--- config.mk ---
export PLATFORM = asap7
export DESIGN_NAME = pcs_rx_decoder
export DESIGN_NICKNAME = d
export VERILOG_FILES = /design/src/rtl/pcs_rx_decoder.sv
export SDC_FILE = /design/constraint.sdc
export NUM_CORES = 1
export LEC_CHECK = 0
export BUFFER_PORTS_ARGS = -buffer_cell BUFx2_ASAP7_75t_R
export CAP_MARGIN = 20
export CORE_ASPECT_RATIO = 0.8
export CORE_MARGIN = 1.5
export CORE_UTILIZATION = 55
export CORNER = TC
export DETAILED_ROUTE_END_ITERATION = 12
export PLACE_DENSITY = 0.83
export SLEW_MARGIN = 20
export SYNTH_ARGS = -nofsm -noshare
export SYNTH_HDL_FRONTEND = slang
export SYNTH_SLANG_ARGS = --single-unit
--- constraint.sdc ---
# times in ps, capacitances in fF
create_clock -name i_clk -period 1029 [get_ports i_clk]
set_input_delay 51.45 -clock i_clk [delete_from_list [all_inputs] [get_ports i_clk]]
set_output_delay 51.45 -clock i_clk [all_outputs]
set_load 2 [all_outputs]
--- src/rtl/pcs_rx_decoder.sv ---
// 64b/66b receive decoder: turns descrambled 66-bit blocks into XGMII words, using one block of
// lookahead to validate terminates, substituting E/LF words and counting decode errors.
module pcs_rx_decoder #(
    parameter int DATA_WIDTH    = 64,
    parameter int CTRL_WIDTH    = 8,
    parameter int ERR_CNT_WIDTH = 16
) (
    input  logic                     i_clk,
    input  logic                     i_reset_n,
    input  logic                     i_block_lock,
    input  logic                     i_valid,
    input  logic [1:0]               i_hdr,
    input  logic [DATA_WIDTH-1:0]    i_data,
    output logic [DATA_WIDTH-1:0]    o_xgmii_data,
    output logic [CTRL_WIDTH-1:0]    o_xgmii_ctrl,
    output logic                     o_valid,
    output logic [ERR_CNT_WIDTH-1:0] o_err_cnt
);

    localparam logic [DATA_WIDTH-1:0] LF_DATA = 64'h0100009C_0100009C;
    localparam logic [CTRL_WIDTH-1:0] LF_CTRL = 8'h11;
    localparam logic [DATA_WIDTH-1:0] E_DATA  = 64'hFEFEFEFE_FEFEFEFE;
    localparam logic [CTRL_WIDTH-1:0] E_CTRL  = 8'hFF;

    typedef enum logic [2:0] {RX_INIT, RX_C, RX_D, RX_T, RX_E} rx_state_t;
    typedef enum logic [2:0] {CL_C, CL_S, CL_D, CL_T, CL_E} blk_class_t;

    rx_state_t               r_state;
    rx_state_t               w_state_nxt;
    blk_class_t              w_cls;
    logic                    r_vld_p1;
    logic [1:0]              r_hdr_p1;
    logic [DATA_WIDTH-1:0]   r_data_p1;
    logic                    r_vld_p2;
    logic [DATA_WIDTH-1:0]   r_xgmii_data_p2;
    logic [CTRL_WIDTH-1:0]   r_xgmii_ctrl_p2;
    logic [ERR_CNT_WIDTH-1:0] r_err_cnt;
    logic [DATA_WIDTH-1:0]   w_dec_data;
    logic [CTRL_WIDTH-1:0]   w_dec_ctrl;
    logic [3:0]              w_term;
    logic                    w_err;
    logic                    w_advance;

    function automatic logic is_idle_blk(input logic [1:0] hdr, input logic [DATA_WIDTH-1:0] data);
        logic ok;
        ok = (hdr == 2'b10) && (data[7:0] == 8'h1E);
        for (int i = 0; i < 8; i++) begin
            if ((data[8+7*i +: 7] != 7'h00) && (data[8+7*i +: 7] != 7'h1E)) ok = 1'b0;
        end
        return ok;
    endfunction

    function automatic logic is_start_blk(input logic [1:0] hdr, input logic [DATA_WIDTH-1:0] data);
        return (hdr == 2'b10) && ((data[7:0] == 8'h78) || (data[7:0] == 8'h33));
    endfunction

    // {is_terminate, number of data bytes}
    function automatic logic [3:0] term_code(input logic [7:0] t);
        case (t)
            8'h87:   return 4'b1000;
            8'h99:   return 4'b1001;
            8'hAA:   return 4'b1010;
            8'hB4:   return 4'b1011;
            8'hCC:   return 4'b1100;
            8'hD2:   return 4'b1101;
            8'hE1:   return 4'b1110;
            8'hFF:   return 4'b1111;
            default: return 4'b0000;
        endcase
    endfunction

    assign w_term    = term_code(r_data_p1[7:0]);
    assign w_advance = i_block_lock && i_valid && r_vld_p1;

    always_comb begin
        w_cls = CL_E;
        if (r_hdr_p1 == 2'b01)
            w_cls = CL_D;
        else if (is_idle_blk(r_hdr_p1, r_data_p1))
            w_cls = CL_C;
        else if (is_start_blk(r_hdr_p1, r_data_p1))
            w_cls = CL_S;
        else if ((r_hdr_p1 == 2'b10) && w_term[3] &&
                 (is_idle_blk(i_hdr, i_data) || is_start_blk(i_hdr, i_data)))
            w_cls = CL_T;
    end

    always_ff @(posedge i_clk or negedge i_reset_n) begin
        if (!i_reset_n)
            r_state <= RX_INIT;
        else if (!i_block_lock)
            r_state <= RX_INIT;
        else if (w_advance)
            r_state <= w_state_nxt;
    end

    always_comb begin
        w_state_nxt = RX_E;
        case (r_state)
            RX_INIT, RX_C, RX_T: begin
                if (w_cls == CL_C)      w_state_nxt = RX_C;
                else if (w_cls == CL_S) w_state_nxt = RX_D;
            end
            RX_D: begin
                if (w_cls == CL_D)      w_state_nxt = RX_D;
                else if (w_cls == CL_T) w_state_nxt = RX_T;
            end
            RX_E: begin
                if (w_cls == CL_C)      w_state_nxt = RX_C;
                else if (w_cls == CL_D) w_state_nxt = RX_D;
                else if (w_cls == CL_T) w_state_nxt = RX_T;
            end
            default: w_state_nxt = RX_E;
        endcase
    end

    always_comb begin
        w_err      = (w_state_nxt == RX_E);
        w_dec_data = E_DATA;
        w_dec_ctrl = E_CTRL;
        if (!w_err) begin
            case (w_cls)
                CL_C: begin
                    for (int i = 0; i < 8; i++)
                        w_dec_data[8*i +: 8] = (r_data_p1[8+7*i +: 7] == 7'h00) ? 8'h07 : 8'hFE;
                end
                CL_S: begin
                    if (r_data_p1[7:0] == 8'h78) begin
                        w_dec_data = {r_data_p1[63:8], 8'hFB};
                        w_dec_ctrl = 8'h01;
                    end else begin
                        w_dec_data = {r_data_p1[63:40], 8'hFB, 32'h07070707};
                        w_dec_ctrl = 8'h1F;
                    end
                end
                CL_D: begin
                    w_dec_data = r_data_p1;
                    w_dec_ctrl = 8'h00;
                end
                CL_T: begin
                    // data bytes sit one byte above their lane because of the type field
                    for (int i = 0; i < 8; i++) begin
                        if (i < int'(w_term[2:0])) begin
                            w_dec_data[8*i +: 8] = r_data_p1[8+8*i +: 8];
                            w_dec_ctrl[i]        = 1'b0;
                        end else if (i == int'(w_term[2:0])) begin
                            w_dec_data[8*i +: 8] = 8'hFD;
                        end else begin
                            w_dec_data[8*i +: 8] = 8'h07;
                        end
                    end
                end
                default: ;
            endcase
        end
    end

    // stage 1: capture block, stage 2: decode with lookahead and register outputs
    always_ff @(posedge i_clk or negedge i_reset_n) begin
        if (!i_reset_n) begin
            r_vld_p1        <= 1'b0;
            r_hdr_p1        <= 2'b00;
            r_data_p1       <= '0;
            r_vld_p2        <= 1'b0;
            r_xgmii_data_p2 <= LF_DATA;
            r_xgmii_ctrl_p2 <= LF_CTRL;
            r_err_cnt       <= '0;
        end else if (!i_block_lock) begin
            r_vld_p1        <= 1'b0;
            r_hdr_p1        <= 2'b00;
            r_data_p1       <= '0;
            r_vld_p2        <= i_valid;
            r_xgmii_data_p2 <= LF_DATA;
            r_xgmii_ctrl_p2 <= LF_CTRL;
        end else begin
            r_vld_p2 <= w_advance;
            if (i_valid) begin
                r_vld_p1  <= 1'b1;
                r_hdr_p1  <= i_hdr;
                r_data_p1 <= i_data;
            end
            if (w_advance) begin
                r_xgmii_data_p2 <= w_dec_data;
                r_xgmii_ctrl_p2 <= w_dec_ctrl;
                if (w_err && (r_err_cnt != '1))
                    r_err_cnt <= r_err_cnt + ERR_CNT_WIDTH'(1);
            end
        end
    end

    assign o_xgmii_data = r_xgmii_data_p2;
    assign o_xgmii_ctrl = r_xgmii_ctrl_p2;
    assign o_valid      = r_vld_p2;
    assign o_err_cnt    = r_err_cnt;

endmodule
# Word-level counts from Yosys, hierarchy flattened
# Index checks and enable logic that the tools add are counted.
# word_totals
reg_bits,159
output_inout_bits,89
word_cells,205
in_bits,70
# op_classes
order_cmp,7
n_addsub,1
reduce_logical,57
n_eq_ne,51
mux,81
# ops
cell,n
64-bit two-way mux,5
64-bit one-hot mux with 4 select lines,1
8-bit two-way mux,26
7-bit by 5-bit != test with 1-bit output (second input constant),16
7-bit nonzero test,16
8-bit == test (second input constant),8
7-bit zero test,8
40-bit two-way mux,1
3-bit two-way mux,11
4-bit one-hot mux with 8 select lines,1
1-bit two-way mux,30
1-bit logical AND,25
7-bit one-hot mux with 3 select lines,1
16-bit by 1-bit adder with 16-bit output (second input constant),1
8-bit by 5-bit == test with 1-bit output (second input constant),2
8-bit by 6-bit == test with 1-bit output (second input constant),2
8-bit by 7-bit == test with 1-bit output (second input constant),2
16-bit != test (second input constant),1
3-bit by 2-bit == test with 1-bit output (second input constant),4
3-bit == test (first input constant),4
3-bit zero test,3
3-bit < comparator (first input constant),3
3-bit one-hot mux with 3 select lines,1
2-bit by 3-bit == test with 1-bit output (first input constant),2
other kinds (14),23

# Longest topological paths before layout
# Gate-level depths: netlist of run 1.
# logic_depth
word_depth,28
mapped_depth,11
mapped_depth_nobuf,8

# Least setup slack after synthesis of run 1
# No wires, ideal clock.
# synth_timing
path_kind,flip-flop to flip-flop
startpoint,register r_data_p1[6]
endpoint,"register r_xgmii_data_p2[4], in the netlist o_xgmii_data[4]"
path_buffers,2
required_ps,1000.5
arrival_ps,378.1
setup_slack_ps,622.4
stages_incl_launch_ff,11
setup_time_ps,28.5
period_less_slack_ps,406.6
path_cell_list,DFFASRHQNx1 > OR4x1 > OR4x1 > BUFx6f > AND3x4 > AND4x2 > OR3x2 > BUFx6f > AO21x1 > OA211x2 > AOI22x1
# synth_via
elab_chain_cells,22
elab_cells_between_ends,50
cone_classes,order compare: 1; eq/ne: 15; mux: 27; reduce/logical: 7
# synth_lines
element,line_no,source
from (decl),33,logic [DATA_WIDTH-1:0] r_data_p1;
from (signal assigned),180,r_data_p1 <= i_data;
8-bit by 5-bit == test with 1-bit output,46,ok = (hdr == 2'b10) && (data[7:0] == 8'h1E);
1-bit logical AND,46,
1-bit two-way mux (8 in a row),48,if ((data[8+7*i +: 7] != 7'h00) && (data[8+7*i +: 7] != 7'h1E)) ok = 1'b0;
1-bit two-way mux,77,if (r_hdr_p1 == 2'b01)
3-bit two-way mux,79,"else if (is_idle_blk(r_hdr_p1, r_data_p1))"
3-bit two-way mux,77,
3-bit by 2-bit == test with 1-bit output,"106, 111, 122",
3-bit two-way mux,"106, 111",
3-bit two-way mux,105,if (w_cls == CL_D) w_state_nxt = RX_D;
3-bit two-way mux,109,if (w_cls == CL_C) w_state_nxt = RX_C;
3-bit one-hot mux with 3 select lines,99,case (r_state)
3-bit == test,118,w_err = (w_state_nxt == RX_E);
64-bit two-way mux *,121,if (!w_err) begin
64-bit two-way mux *,182,if (w_advance) begin
64-bit two-way mux *,168,end else if (!i_block_lock) begin
to (signal assigned),183,r_xgmii_data_p2 <= w_dec_data;
to (decl),35,logic [DATA_WIDTH-1:0] r_xgmii_data_p2;
# Mark *: on every way between the ends. The rest lies on a longest branch, timed or not. The select of a mux whose other input is x is not followed.
# A chain may end at the register's enable or synchronous reset.

# Worst setup path in the final report of run 1
# layout_timing
startpoint,register r_data_p1[2]
endpoint,"register r_xgmii_ctrl_p2[3], in the netlist o_xgmii_ctrl[3]"
# layout_via
elab_chain_cells,22
elab_cells_between_ends,48
cone_classes,order compare: 1; eq/ne: 15; mux: 26; reduce/logical: 6
# layout_lines
element,line_no,source
8-bit by 5-bit == test with 1-bit output,46,
1-bit logical AND,46,
1-bit two-way mux (8 in a row),48,
1-bit two-way mux,77,
3-bit two-way mux,79,
3-bit two-way mux,77,
3-bit by 2-bit == test with 1-bit output,"106, 111, 122",
3-bit two-way mux,"106, 111",
3-bit two-way mux,105,
3-bit two-way mux,109,
3-bit one-hot mux with 3 select lines,99,
3-bit == test,118,
8-bit two-way mux *,121,
8-bit two-way mux *,182,
8-bit two-way mux *,168,
to (signal assigned),184,r_xgmii_ctrl_p2 <= w_dec_ctrl;
to (decl),36,logic [CTRL_WIDTH-1:0] r_xgmii_ctrl_p2;
# Marks and branches as above.

==> summary.txt, run 1 <==
Status
  – Status: complete, no violations

Die
  – Die Wd: about 21 microns
  – Core ar.: 260 sq um
  – Vert. Die Dim: around 18 microns
  – Num rows: 53
  – Initial Utilization: between 50% and 60%
  – Die area: about 370 sq um
  – I/O pin total: between 150 and 200

Setup path
  – Crit path cell chain: OR4x1, OR4x1, AND3x4, AND4x2, OR3x2, AND2x2, OA21x2, AO221x1
  – Crit path largest cell delay: between 90 and 100 ps
  – Crit path max fanout: 31
  – R2R cell count: 8
  – R2R Path End: o_xgmii_ctrl[3]
  – CP Launch Type: flip-flop
  – Worst path required time: 1106 ps
  – R2R Setup Slk: just over 500 ps
  – Worst r2r src: r_data_p1[2]
  – Slowest-stage cell, CP: DFFASRHQNx1
  – Worst EP arrival: 592 ps
  – Crit path kind: reg2reg
  – Most frequent CP cell: OR4x1
  – CP Capture Type: flip-flop

Synth
  – Yosys cell types: 42
  – Syn avg cell area: between 0.1 and 0.15 sq um
  – Commonest cells post-synth: DFFASRHQNx1, INVx1, NAND2x1
  – Post-synthesis simple-gate area fraction: around 22%
  – Synth area leader: DFFASRHQNx1
  – Cells after Synth: 1050
  – Largest family of logic cells by synthesized area: compound AO/OA/AOI/OAI gates
  – Post-synthesis xor/xnor area fraction: under 10%
  – Prevailing post-synth register cell: DFFASRHQNx1
  – Post-synth ARST share: 100%
  – Count leader, synth: DFFASRHQNx1
  – Largest cells by area after synthesis: DFFASRHQNx1, NAND2x1, OA211x2, AO221x1, INVx1
  – Mapped cell area: ~150 sq um
  – Seq/Total Area, Yosys: about two fifths
  – Adder-cell share of the synthesized area: 0%
  – Yosys top cell area share: approximately two fifths
  – Synthesized flop and latch total: roughly 160
  – Ys Warns: 1
  – Complex-gate fraction of the synthesized area: a little over a quarter

Global routing
  – Gr usage total: between 10% and 20%
  – Vias in the first global route: 10500
  – GR Overflow Total: 0
  – First-pass GRT wire length: around 5800 microns
  – Largest net degree at the start of global routing: 87

Routing
  – Routed WL per cell: 2.60 microns
  – DRC: 0
  – Antenna Nets Post-Route: 0
  – First-pass DRT Iterations: 4
  – Detailed Route Iter0 Violations: around 500
  – Via density: about 8.3
  – Via Count: between 10000 and 15000
  – WL final: between 3000 and 4000 microns

Power
  – Maximum vdd ir drop: between 1000 and 1500 uV
  – Power Dens Cells: around 2500 nW/um^2
  – Clk network pwr share: 36.2%
  – NetSw: between 0.15 and 0.2 mW
  – Sequential group share of total power: 38.9%
  – Total Power: roughly 0.43 mW
  – Sw frac: between 30% and 40%
  – Lkg Pwr: roughly 120 nW
  – Comb pwr share: about 25%
  – P_int: 0.279 mW

Timing
  – Worst clock skew: around 6.5 ps
  – Rel. slew slack: approximately 23%
  – Tmin final: between 500 and 600 ps
  – Final period util: 50.1%
  – Worst slew pin tran: approximately 250 ps
  – Setup Viol. Count Final: 0
  – Setup WS post-layout: roughly 510 ps
  – Max Clk Rate: between 1500 and 2000 MHz
  – Fin Setup TNS: 0 ps
  – RSZ-0062 raised after global routing: false
  – Hold Vio Cnt, Final: 0
  – Max Slew Vio Count: 0
  – Final hold slack: 3.69 ps

Clock network
  – Clock H-tree levels: 4
  – Clock-pin slew on the worst setup and hold paths: between 15 and 20 ps
  – CTS Buf Count: 17
  – Setup Buffers After CTS: 0
  – CTS Sinks: ~160
  – Worst skew pair latency: around 87 ps
  – CTS tree: done
  – Root Buffer: BUFx4
  – Clk buf depth: 2

Worst hold path
  – Hold Crit Endpoint: r_data_p1[2]
  – Hold_sp: i_data[2]
  – Worst hold path type: in2reg
  – Worst Hold Depth: 2

Final layout
  – Antenna Cells: 0
  – Fill cell count: approximately 1400
  – Layout area overhead: 18.4%
  – Nets: 1458
  – Share of layout cells above drive strength 1: roughly 33%
  – Non-Filler Instances: 1507
  – Utilization after layout: roughly two thirds
  – Fin area: 174 sq um

Job
  – Max Cap Viol: 0

Placement
  – Placer Congestion: 0.653
  – Dpl ws: around 530 ps
  – HPWL Detailed: ~3000 microns
  – PortBufs: between 150 and 200
  – DP Area: between 150 and 200 sq um
  – Inst Count DP: roughly 1400
[sequential cells by signal, summed over array words and instances, names as in the netlist]
name / count
o_xgmii_data: 64
r_data_p1: 64
o_err_cnt: 16
o_xgmii_ctrl: 8
r_state: 3
r_hdr_p1: 2
o_valid: 1
r_vld_p1: 1
[critical path: cells and delay by family (launching register included)]
| kind | cells | cell delay, ps |
|---|---|---|
| AOI/OAI and AO/OA | 2 | 65 |
| and+or+nand+nor | 6 | 338 |
| DFF | 1 | 92 |
[cell families (layout without fill, tap and decap cells)]
kind of cell           after synthesis  count (layout)
AND/OR/NAND/NOR                    351             351
AO/OA/AOI/OAI                      321             321
buffers and inverters              205             398
flip-flops                         159             159
XOR/XNOR                            13              13
other                                1             159
[repair_timing]
| action | in CTS | in global routing |
|---|---|---|
| hold endpoints to repair | 68 | 18 |
| resized for setup | 0 | 0 |
| hold buffers | 48 | 16 |
[routing by layer]
metal / part of all wire [%] / wire length (microns) / up-vias / GRT usage (%)
M1: - / - / 4287 / -
M2: 35 / 1390 / 6718 / 31.3
M3: 44 / 1730 / 1386 / 22.0
M4: 18 / 699 / 126 / 4.62
M5: 2.5 / 98 / 4 / 2.20
M6: 0.077 / 3 / 0 / 0
M7: 0 / 0 / - / 0
[layout make-up]
| class | count | area [sq um] | share of cell area [%] |
|---|---|---|---|
| clock buffer | 21 | 3.89 | 2.24 |
| clock inverter | 11 | 1.01 | 0.580 |
| inverter | 137 | 6.02 | 3.47 |
| multi-input combinational | 685 | 74.6 | 43.0 |
| sequential | 159 | 60.3 | 34.7 |
| tap | 106 | 3.09 | 1.78 |
| tie | 159 | 6.95 | 4.01 |
| timing repair buffer | 229 | 17.8 | 10.2 |
[placed cells by master (no fill, tap or decap), drive strengths merged, types with 32 or more instances in the layout]
master     netlist  routed
INV            137     148
NAND2          128     128
TIEHI            1     159
DFFASRHQN      159     159
NOR2            37      37
OA211           80      80
AO21            52      52
OR4             39      39
AO221           45      45
OA21            32      32
BUF             68     250
[worst max path at each step]
stage,startpoint,endpoint,cells past startpoint
floorplan,r_data_p1[6],o_xgmii_data[4],10
global placement,r_data_p1[2],o_xgmii_data[17],8
detailed placement,r_data_p1[2],o_xgmii_data[17],8
CTS,r_data_p1[2],o_xgmii_ctrl[3],8
global route,r_data_p1[2],o_xgmii_data[17],8
finish,r_data_p1[2],o_xgmii_ctrl[3],8
[power by group through the flow]
stage	Clock [mW]	Sequential (mW)	Combinational (mW)
finish	0.156	0.168	0.107
detailed placement	0	0.170	0.101
floorplan	0	0.164	0.0748
global placement	0	0.170	0.0994
global route	0.162	0.168	0.112
CTS	0.156	0.167	0.104
Power figures use the tool's default switching activity.
==> run 2: changes to the inputs <==
- clock period: 1029 -> 530 ps (I/O delays scaled with it)
==> summary.txt, run 2 (synthesized netlist as in run 1, its figures left out) <==
Status
  – Status: complete, no violations

Final layout
  – Multi-input gate area: about 75 sq um
  – Commonest cells after routing, fill and taps aside: BUFx2, DFFASRHQNx1, TIEHIx1, INVx1, NAND2x1
  – Layout area overhead: 22.4%
  – Fin area: approximately 180 sq um
  – Commonest non-fill, non-tap cell in the layout: BUFx2
  – Share of layout cells above drive strength 1: between 30% and 40%
  – Antenna Cells: 0
  – FF+latch area: 60.3 sq um
  – Nets: roughly 1500
  – Fill cell count: 1297

Timing
  – Max Clk Rate: between 2000 and 2500 MHz
  – Max Slew Vio Count: 0
  – Tmin final: approximately 490 ps
  – Worst slew pin tran: roughly 250 ps
  – Final period util: 92.5%
  – Worst clock skew: ~6.6 ps
  – Rel. slew slack: 21.8%
  – Fin Setup TNS: 0 ps
  – RSZ-0062 raised after global routing: false
  – Setup Viol. Count Final: 0
  – Hold Vio Cnt, Final: 0

Clock network
  – Clk buf depth: 2
  – Root Buffer: BUFx4
  – CTS tree: done
  – Clock H-tree levels: 4
  – CTS Buf Count: 17
  – Clock-pin slew on the worst setup and hold paths: about 16 ps
  – Worst skew pair latency: between 80 and 90 ps
  – Post-CTS resize count: 0
  – CTS Sinks: 159

Routing
  – WL final: between 4000 and 5000 microns
  – First-pass DRT Iterations: 4
  – Routed WL per cell: about 2.6 microns
  – M3 wire len: ~1800 microns
  – Routed length on M4: 751 microns
  – Via density: around 8.0
  – Via Count: around 13000
  – Detailed Route Iter0 Violations: 550
  – M2 Routed Length: 1400 microns
  – Antenna Nets Post-Route: 0
  – DRC: 0

Power
  – Total Power: around 0.84 mW
  – Lkg Pwr: 128 nW
  – Maximum vdd ir drop: ~2300 uV
  – Power Dens Cells: between 4000 and 5000 nW/um^2

Placement
  – Placer Congestion: around 0.67
  – DP Area: roughly 160 sq um
  – HPWL Detailed: about 3100 microns
  – PortBufs: 158

Setup path
  – R2R cell count: 8
  – CP Launch Type: flip-flop
  – Crit path max fanout: 26
  – WP depth: 8
  – Cell family with most CP delay: simple AND/OR/NAND/NOR gates
  – Crit path cell chain: NAND2x1, OR5x1, AND3x4, NAND3x2, OA221x2, OA21x2, OR5x1, XNOR2x2
  – Bufs and invs on worst path: 0
  – CP Capture Type: flip-flop
  – Crit path kind: reg2reg
  – Most frequent CP cell: OR5x1
  – Worst path required time: between 500 and 600 ps
  – Worst EP arrival: 558 ps
  – Slowest-stage cell, CP: DFFASRHQNx1
  – Crit path largest cell delay: around 93 ps

Die
  – I/O pin total: 159
  – Die Wd: around 21 microns
  – Num rows: between 50 and 60
  – Core ar.: between 200 and 300 sq um
  – Die area: 374 sq um
  – Vert. Die Dim: approximately 18 microns
  – Initial Utilization: between 50% and 60%

Global routing
  – Gr usage total: a little over an eighth
  – GR Overflow Total: 0
  – Largest net degree at the start of global routing: 74
  – First-pass GRT wire length: approximately 6200 microns
  – Vias in the first global route: between 10000 and 15000

Job
  – Max Cap Viol: 0

Worst hold path
  – Worst hold path type: in2async
[run 2: layout make-up]
cell class	instances	share of cell area (%)
Inverter	137	3.35
Timing Repair Buffer	318	13.1
Tap cell	106	1.72
Multi-Input combinational cell	685	41.5
Clock inverter	11	0.674
Clock buffer	20	2.13
Tie cell	159	3.87
Sequential cell	159	33.6
[run 2: worst reg2reg max path, stage delays in order, from the launching register on]
cell and delay [ps]:
DFFASRHQNx1 93, NAND2x1 31, OR5x1 48, AND3x4 42, NAND3x2 24, OA221x2 67
OA21x2 68, OR5x1 69, XNOR2x2 31
[run 2: path summary, 6_finish.rpt]
| check | from | to | slack (ps) |
|---|---|---|---|
| max | r_data_p1[3] | o_err_cnt[9] | 40 |
| min | i_reset_n | o_xgmii_data[34] | 5 |
| max reg2reg | r_data_p1[3] | o_err_cnt[9] | 40 |
| min reg2reg | o_xgmii_data[32] | o_xgmii_data[32] | 57 |
| max in group asynchronous | i_reset_n | r_state[1] | 398 |
| min in group i_clk | i_block_lock | o_xgmii_data[49] | 8 |
[run 2: through the flow]
step | setup WS [ps] | util (%) | cells | hold slack [ps]
5_1_grt | 35.5 | 68.9 | 1595 | 3.80
3_3_place_gp | 63.7 | 63.1 | 1424 | 55.2
3_5_place_dp | 58.8 | 63.1 | 1424 | 53.5
4_1_cts | 54.5 | 68.9 | 1595 | 3.93
2_1_floorplan | 123 | - | 1208 | -0.168
6_report | 39.6 | 68.9 | 1595 | 5.26
[run 2: what timing repair did]
item,4_1_cts,5_1_grt
setup buffers,0,0
hold buffers,140,0
endpoints found under the setup margin,0,0
endpoints found under the hold margin,114,0
[run 2: power breakdown]
group	switching, mW	total [mW]	internal, mW
sequential	0.0334	0.324	0.290
clock	0.144	0.302	0.158
combinational	0.120	0.219	0.0987
total	0.298	0.845	0.547
[run 2: per-layer routing]
layer / vias to the layer above / part of all wire, % / track usage, %
M1: 4464 / - / -
M2: 6720 / 34 / 32.2
M3: 1435 / 45 / 24.5
M4: 163 / 18 / 5.09
M5: 10 / 2.8 / 2.48
M6: 0 / 0.17 / 0
M7: - / 0 / 0
==> run 3: changes to the inputs <==
- CORE_MARGIN: 1.5 -> 1
- CORE_UTILIZATION: 55 -> 59
- PLACE_DENSITY: 0.83 -> 0.88
==> summary.txt, run 3 (synthesized netlist as in run 1, its figures left out) <==
Clock network
  – Root Buffer: BUFx4
  – Post-CTS Hold Fix Bufs: between 100 and 150
  – Clk buf depth: 2
  – CTS Sinks: about 160
  – Setup Buffers After CTS: 0
  – Post-CTS resize count: 0
  – Worst skew pair latency: around 90 ps
  – Clock H-tree levels: 4
  – CTS tree: done
  – Clock-pin slew on the worst setup and hold paths: 17 ps
  – CTS Buf Count: 17

Final layout
  – Utilization after layout: between 70% and 80%
  – Commonest cells after routing, fill and taps aside: BUFx2, DFFASRHQNx1, TIEHIx1, INVx1, NAND2x1
  – Commonest non-fill, non-tap cell in the layout: BUFx2
  – Nets: between 1500 and 2000
  – Antenna Cells: 0
  – Share of layout cells above drive strength 1: a little over a third
  – Fill cell count: 1170
  – Layout area overhead: 22.3%

Timing
  – Rel. slew slack: 36.8%
  – Tmin final: between 400 and 500 ps
  – Worst slew pin tran: 202 ps
  – Final hold slack: 0.594 ps
  – Final period util: between 90% and 100%
  – Hold Vio Cnt, Final: 0
  – Fin Setup TNS: 0 ps
  – RSZ-0062 raised after global routing: false
  – Max Clk Rate: 2080 MHz
  – Setup Viol. Count Final: 0
  – Worst clock skew: 6.50 ps
  – Max Slew Vio Count: 0

Routing
  – M2 Routed Length: about 1300 microns
  – Routed WL per cell: between 2 and 2.5 microns
  – Via density: 8.04
  – WL final: 3970 microns
  – Via Count: roughly 13000
  – Routed length on M4: about 770 microns
  – DRC: 0
  – Antenna Nets Post-Route: 0
  – Detailed Route Iter0 Violations: approximately 540
  – M3 wire len: about 1800 microns
  – First-pass DRT Iterations: 4

Setup path
  – Crit path max fanout: 26
  – Crit path largest cell delay: 88 ps
  – Most frequent CP cell: OR5x1
  – Worst path required time: between 500 and 600 ps
  – R2R Path End: o_err_cnt[9]
  – R2R cell count: 8
  – Worst r2r src: r_data_p1[1]
  – R2R Setup Slk: between 50 and 60 ps
  – CP Launch Type: flip-flop
  – End point of the critical path: o_err_cnt[9]
  – Crit path cell chain: NAND2x1, OR5x1, AND3x4, NAND3x2, OA221x2, OA21x2, OR5x1, XNOR2x2
  – Launch point of the worst path: r_data_p1[1]
  – Crit path kind: reg2reg
  – CP Capture Type: flip-flop
  – Slowest-stage cell, CP: DFFASRHQNx1
  – Worst EP arrival: about 550 ps

Placement
  – Placer Congestion: roughly 0.66
  – HPWL Detailed: around 2900 microns
  – PortBufs: around 160

Global routing
  – GR Overflow Total: 0
  – Largest net degree at the start of global routing: between 60 and 70
  – First-pass GRT wire length: roughly 6000 microns
  – Vias in the first global route: 11000
  – Gr usage total: between 10% and 20%

Worst hold path
  – Worst hold path type: in2async

Die
  – Die area: about 320 sq um
  – Num rows: a little over 50
  – I/O pin total: between 150 and 200
  – Die Wd: roughly 20 microns
  – Initial Utilization: between 60 and 70%
  – Core ar.: ~240 sq um
  – Vert. Die Dim: approximately 16 microns

Power
  – Maximum vdd ir drop: 2190 uV
  – Lkg Pwr: between 100 and 150 nW
  – Total Power: 0.835 mW
  – Power Dens Cells: between 4000 and 5000 nW/um^2

Status
  – Status: complete, no violations

Job
  – Max Cap Viol: 0
[run 3: cell count changes in the layout (fill, tap and decap cells not counted), sizes merged]
cell / delta
INV: +2
CKINVDC: -1
BUF: -3
[run 3: power by group]
part           internal (mW)  total (mW)  switching [mW]
combinational         0.0987       0.218           0.120
clock                  0.149       0.293           0.144
sequential             0.290       0.324          0.0339
[run 3: layer usage]
| layer | vias to the layer above | share of wire (%) | global-route usage [%] |
|---|---|---|---|
| M3 | 1483 | 46 | 28.0 |
| M6 | 0 | 0 | 0 |
| M5 | 2 | 2.8 | 3.18 |
| M2 | 6716 | 32 | 36.9 |
| M4 | 121 | 19 | 5.65 |
| M1 | 4459 | - | - |
| M7 | - | 0 | 0 |
[run 3: final cells by class]
type	instances	area, sq um	share of cell area (%)
inverter	137	6.02	3.36
clock inverter	12	1.08	0.602
timing repair buffer	315	23.8	13.3
tap	102	2.97	1.66
tie	159	6.95	3.88
multi-input combinational	685	74.6	41.6
clock buffer	20	3.59	2.00
sequential	159	60.3	33.6
[run 3: through the flow]
step	cell area [sq um]	setup WS, ps	instances
floorplan	154	123	1208
global placement	164	71.5	1416
detailed placement	164	62.8	1416
CTS	179	55.6	1587
global route	179	41.7	1589
finish	179	50.3	1589
[run 3: how the worst min path moves through the flow]
| stage | to | slack [ps] | cells past startpoint |
|---|---|---|---|
| 2_1_floorplan | o_xgmii_ctrl[0] | -0.2 | 0 |
| 3_3_place_gp | o_xgmii_data[32] | 58 | 1 |
| 3_5_place_dp | o_xgmii_data[32] | 58 | 1 |
| 4_1_cts | o_xgmii_data[56] | 0.3 | 4 |
| 5_1_grt | o_xgmii_data[56] | 0.5 | 4 |
| 6_report | o_xgmii_data[56] | 0.6 | 4 |
[run 3: worst max-delay path, delay by kind of cell, from the launching register on]
family	cells	cell delay, ps
and+or+nand+nor	5	201
AOI/OAI and AO/OA	2	136
DFF	1	88
xor gates and xnor gates	1	30
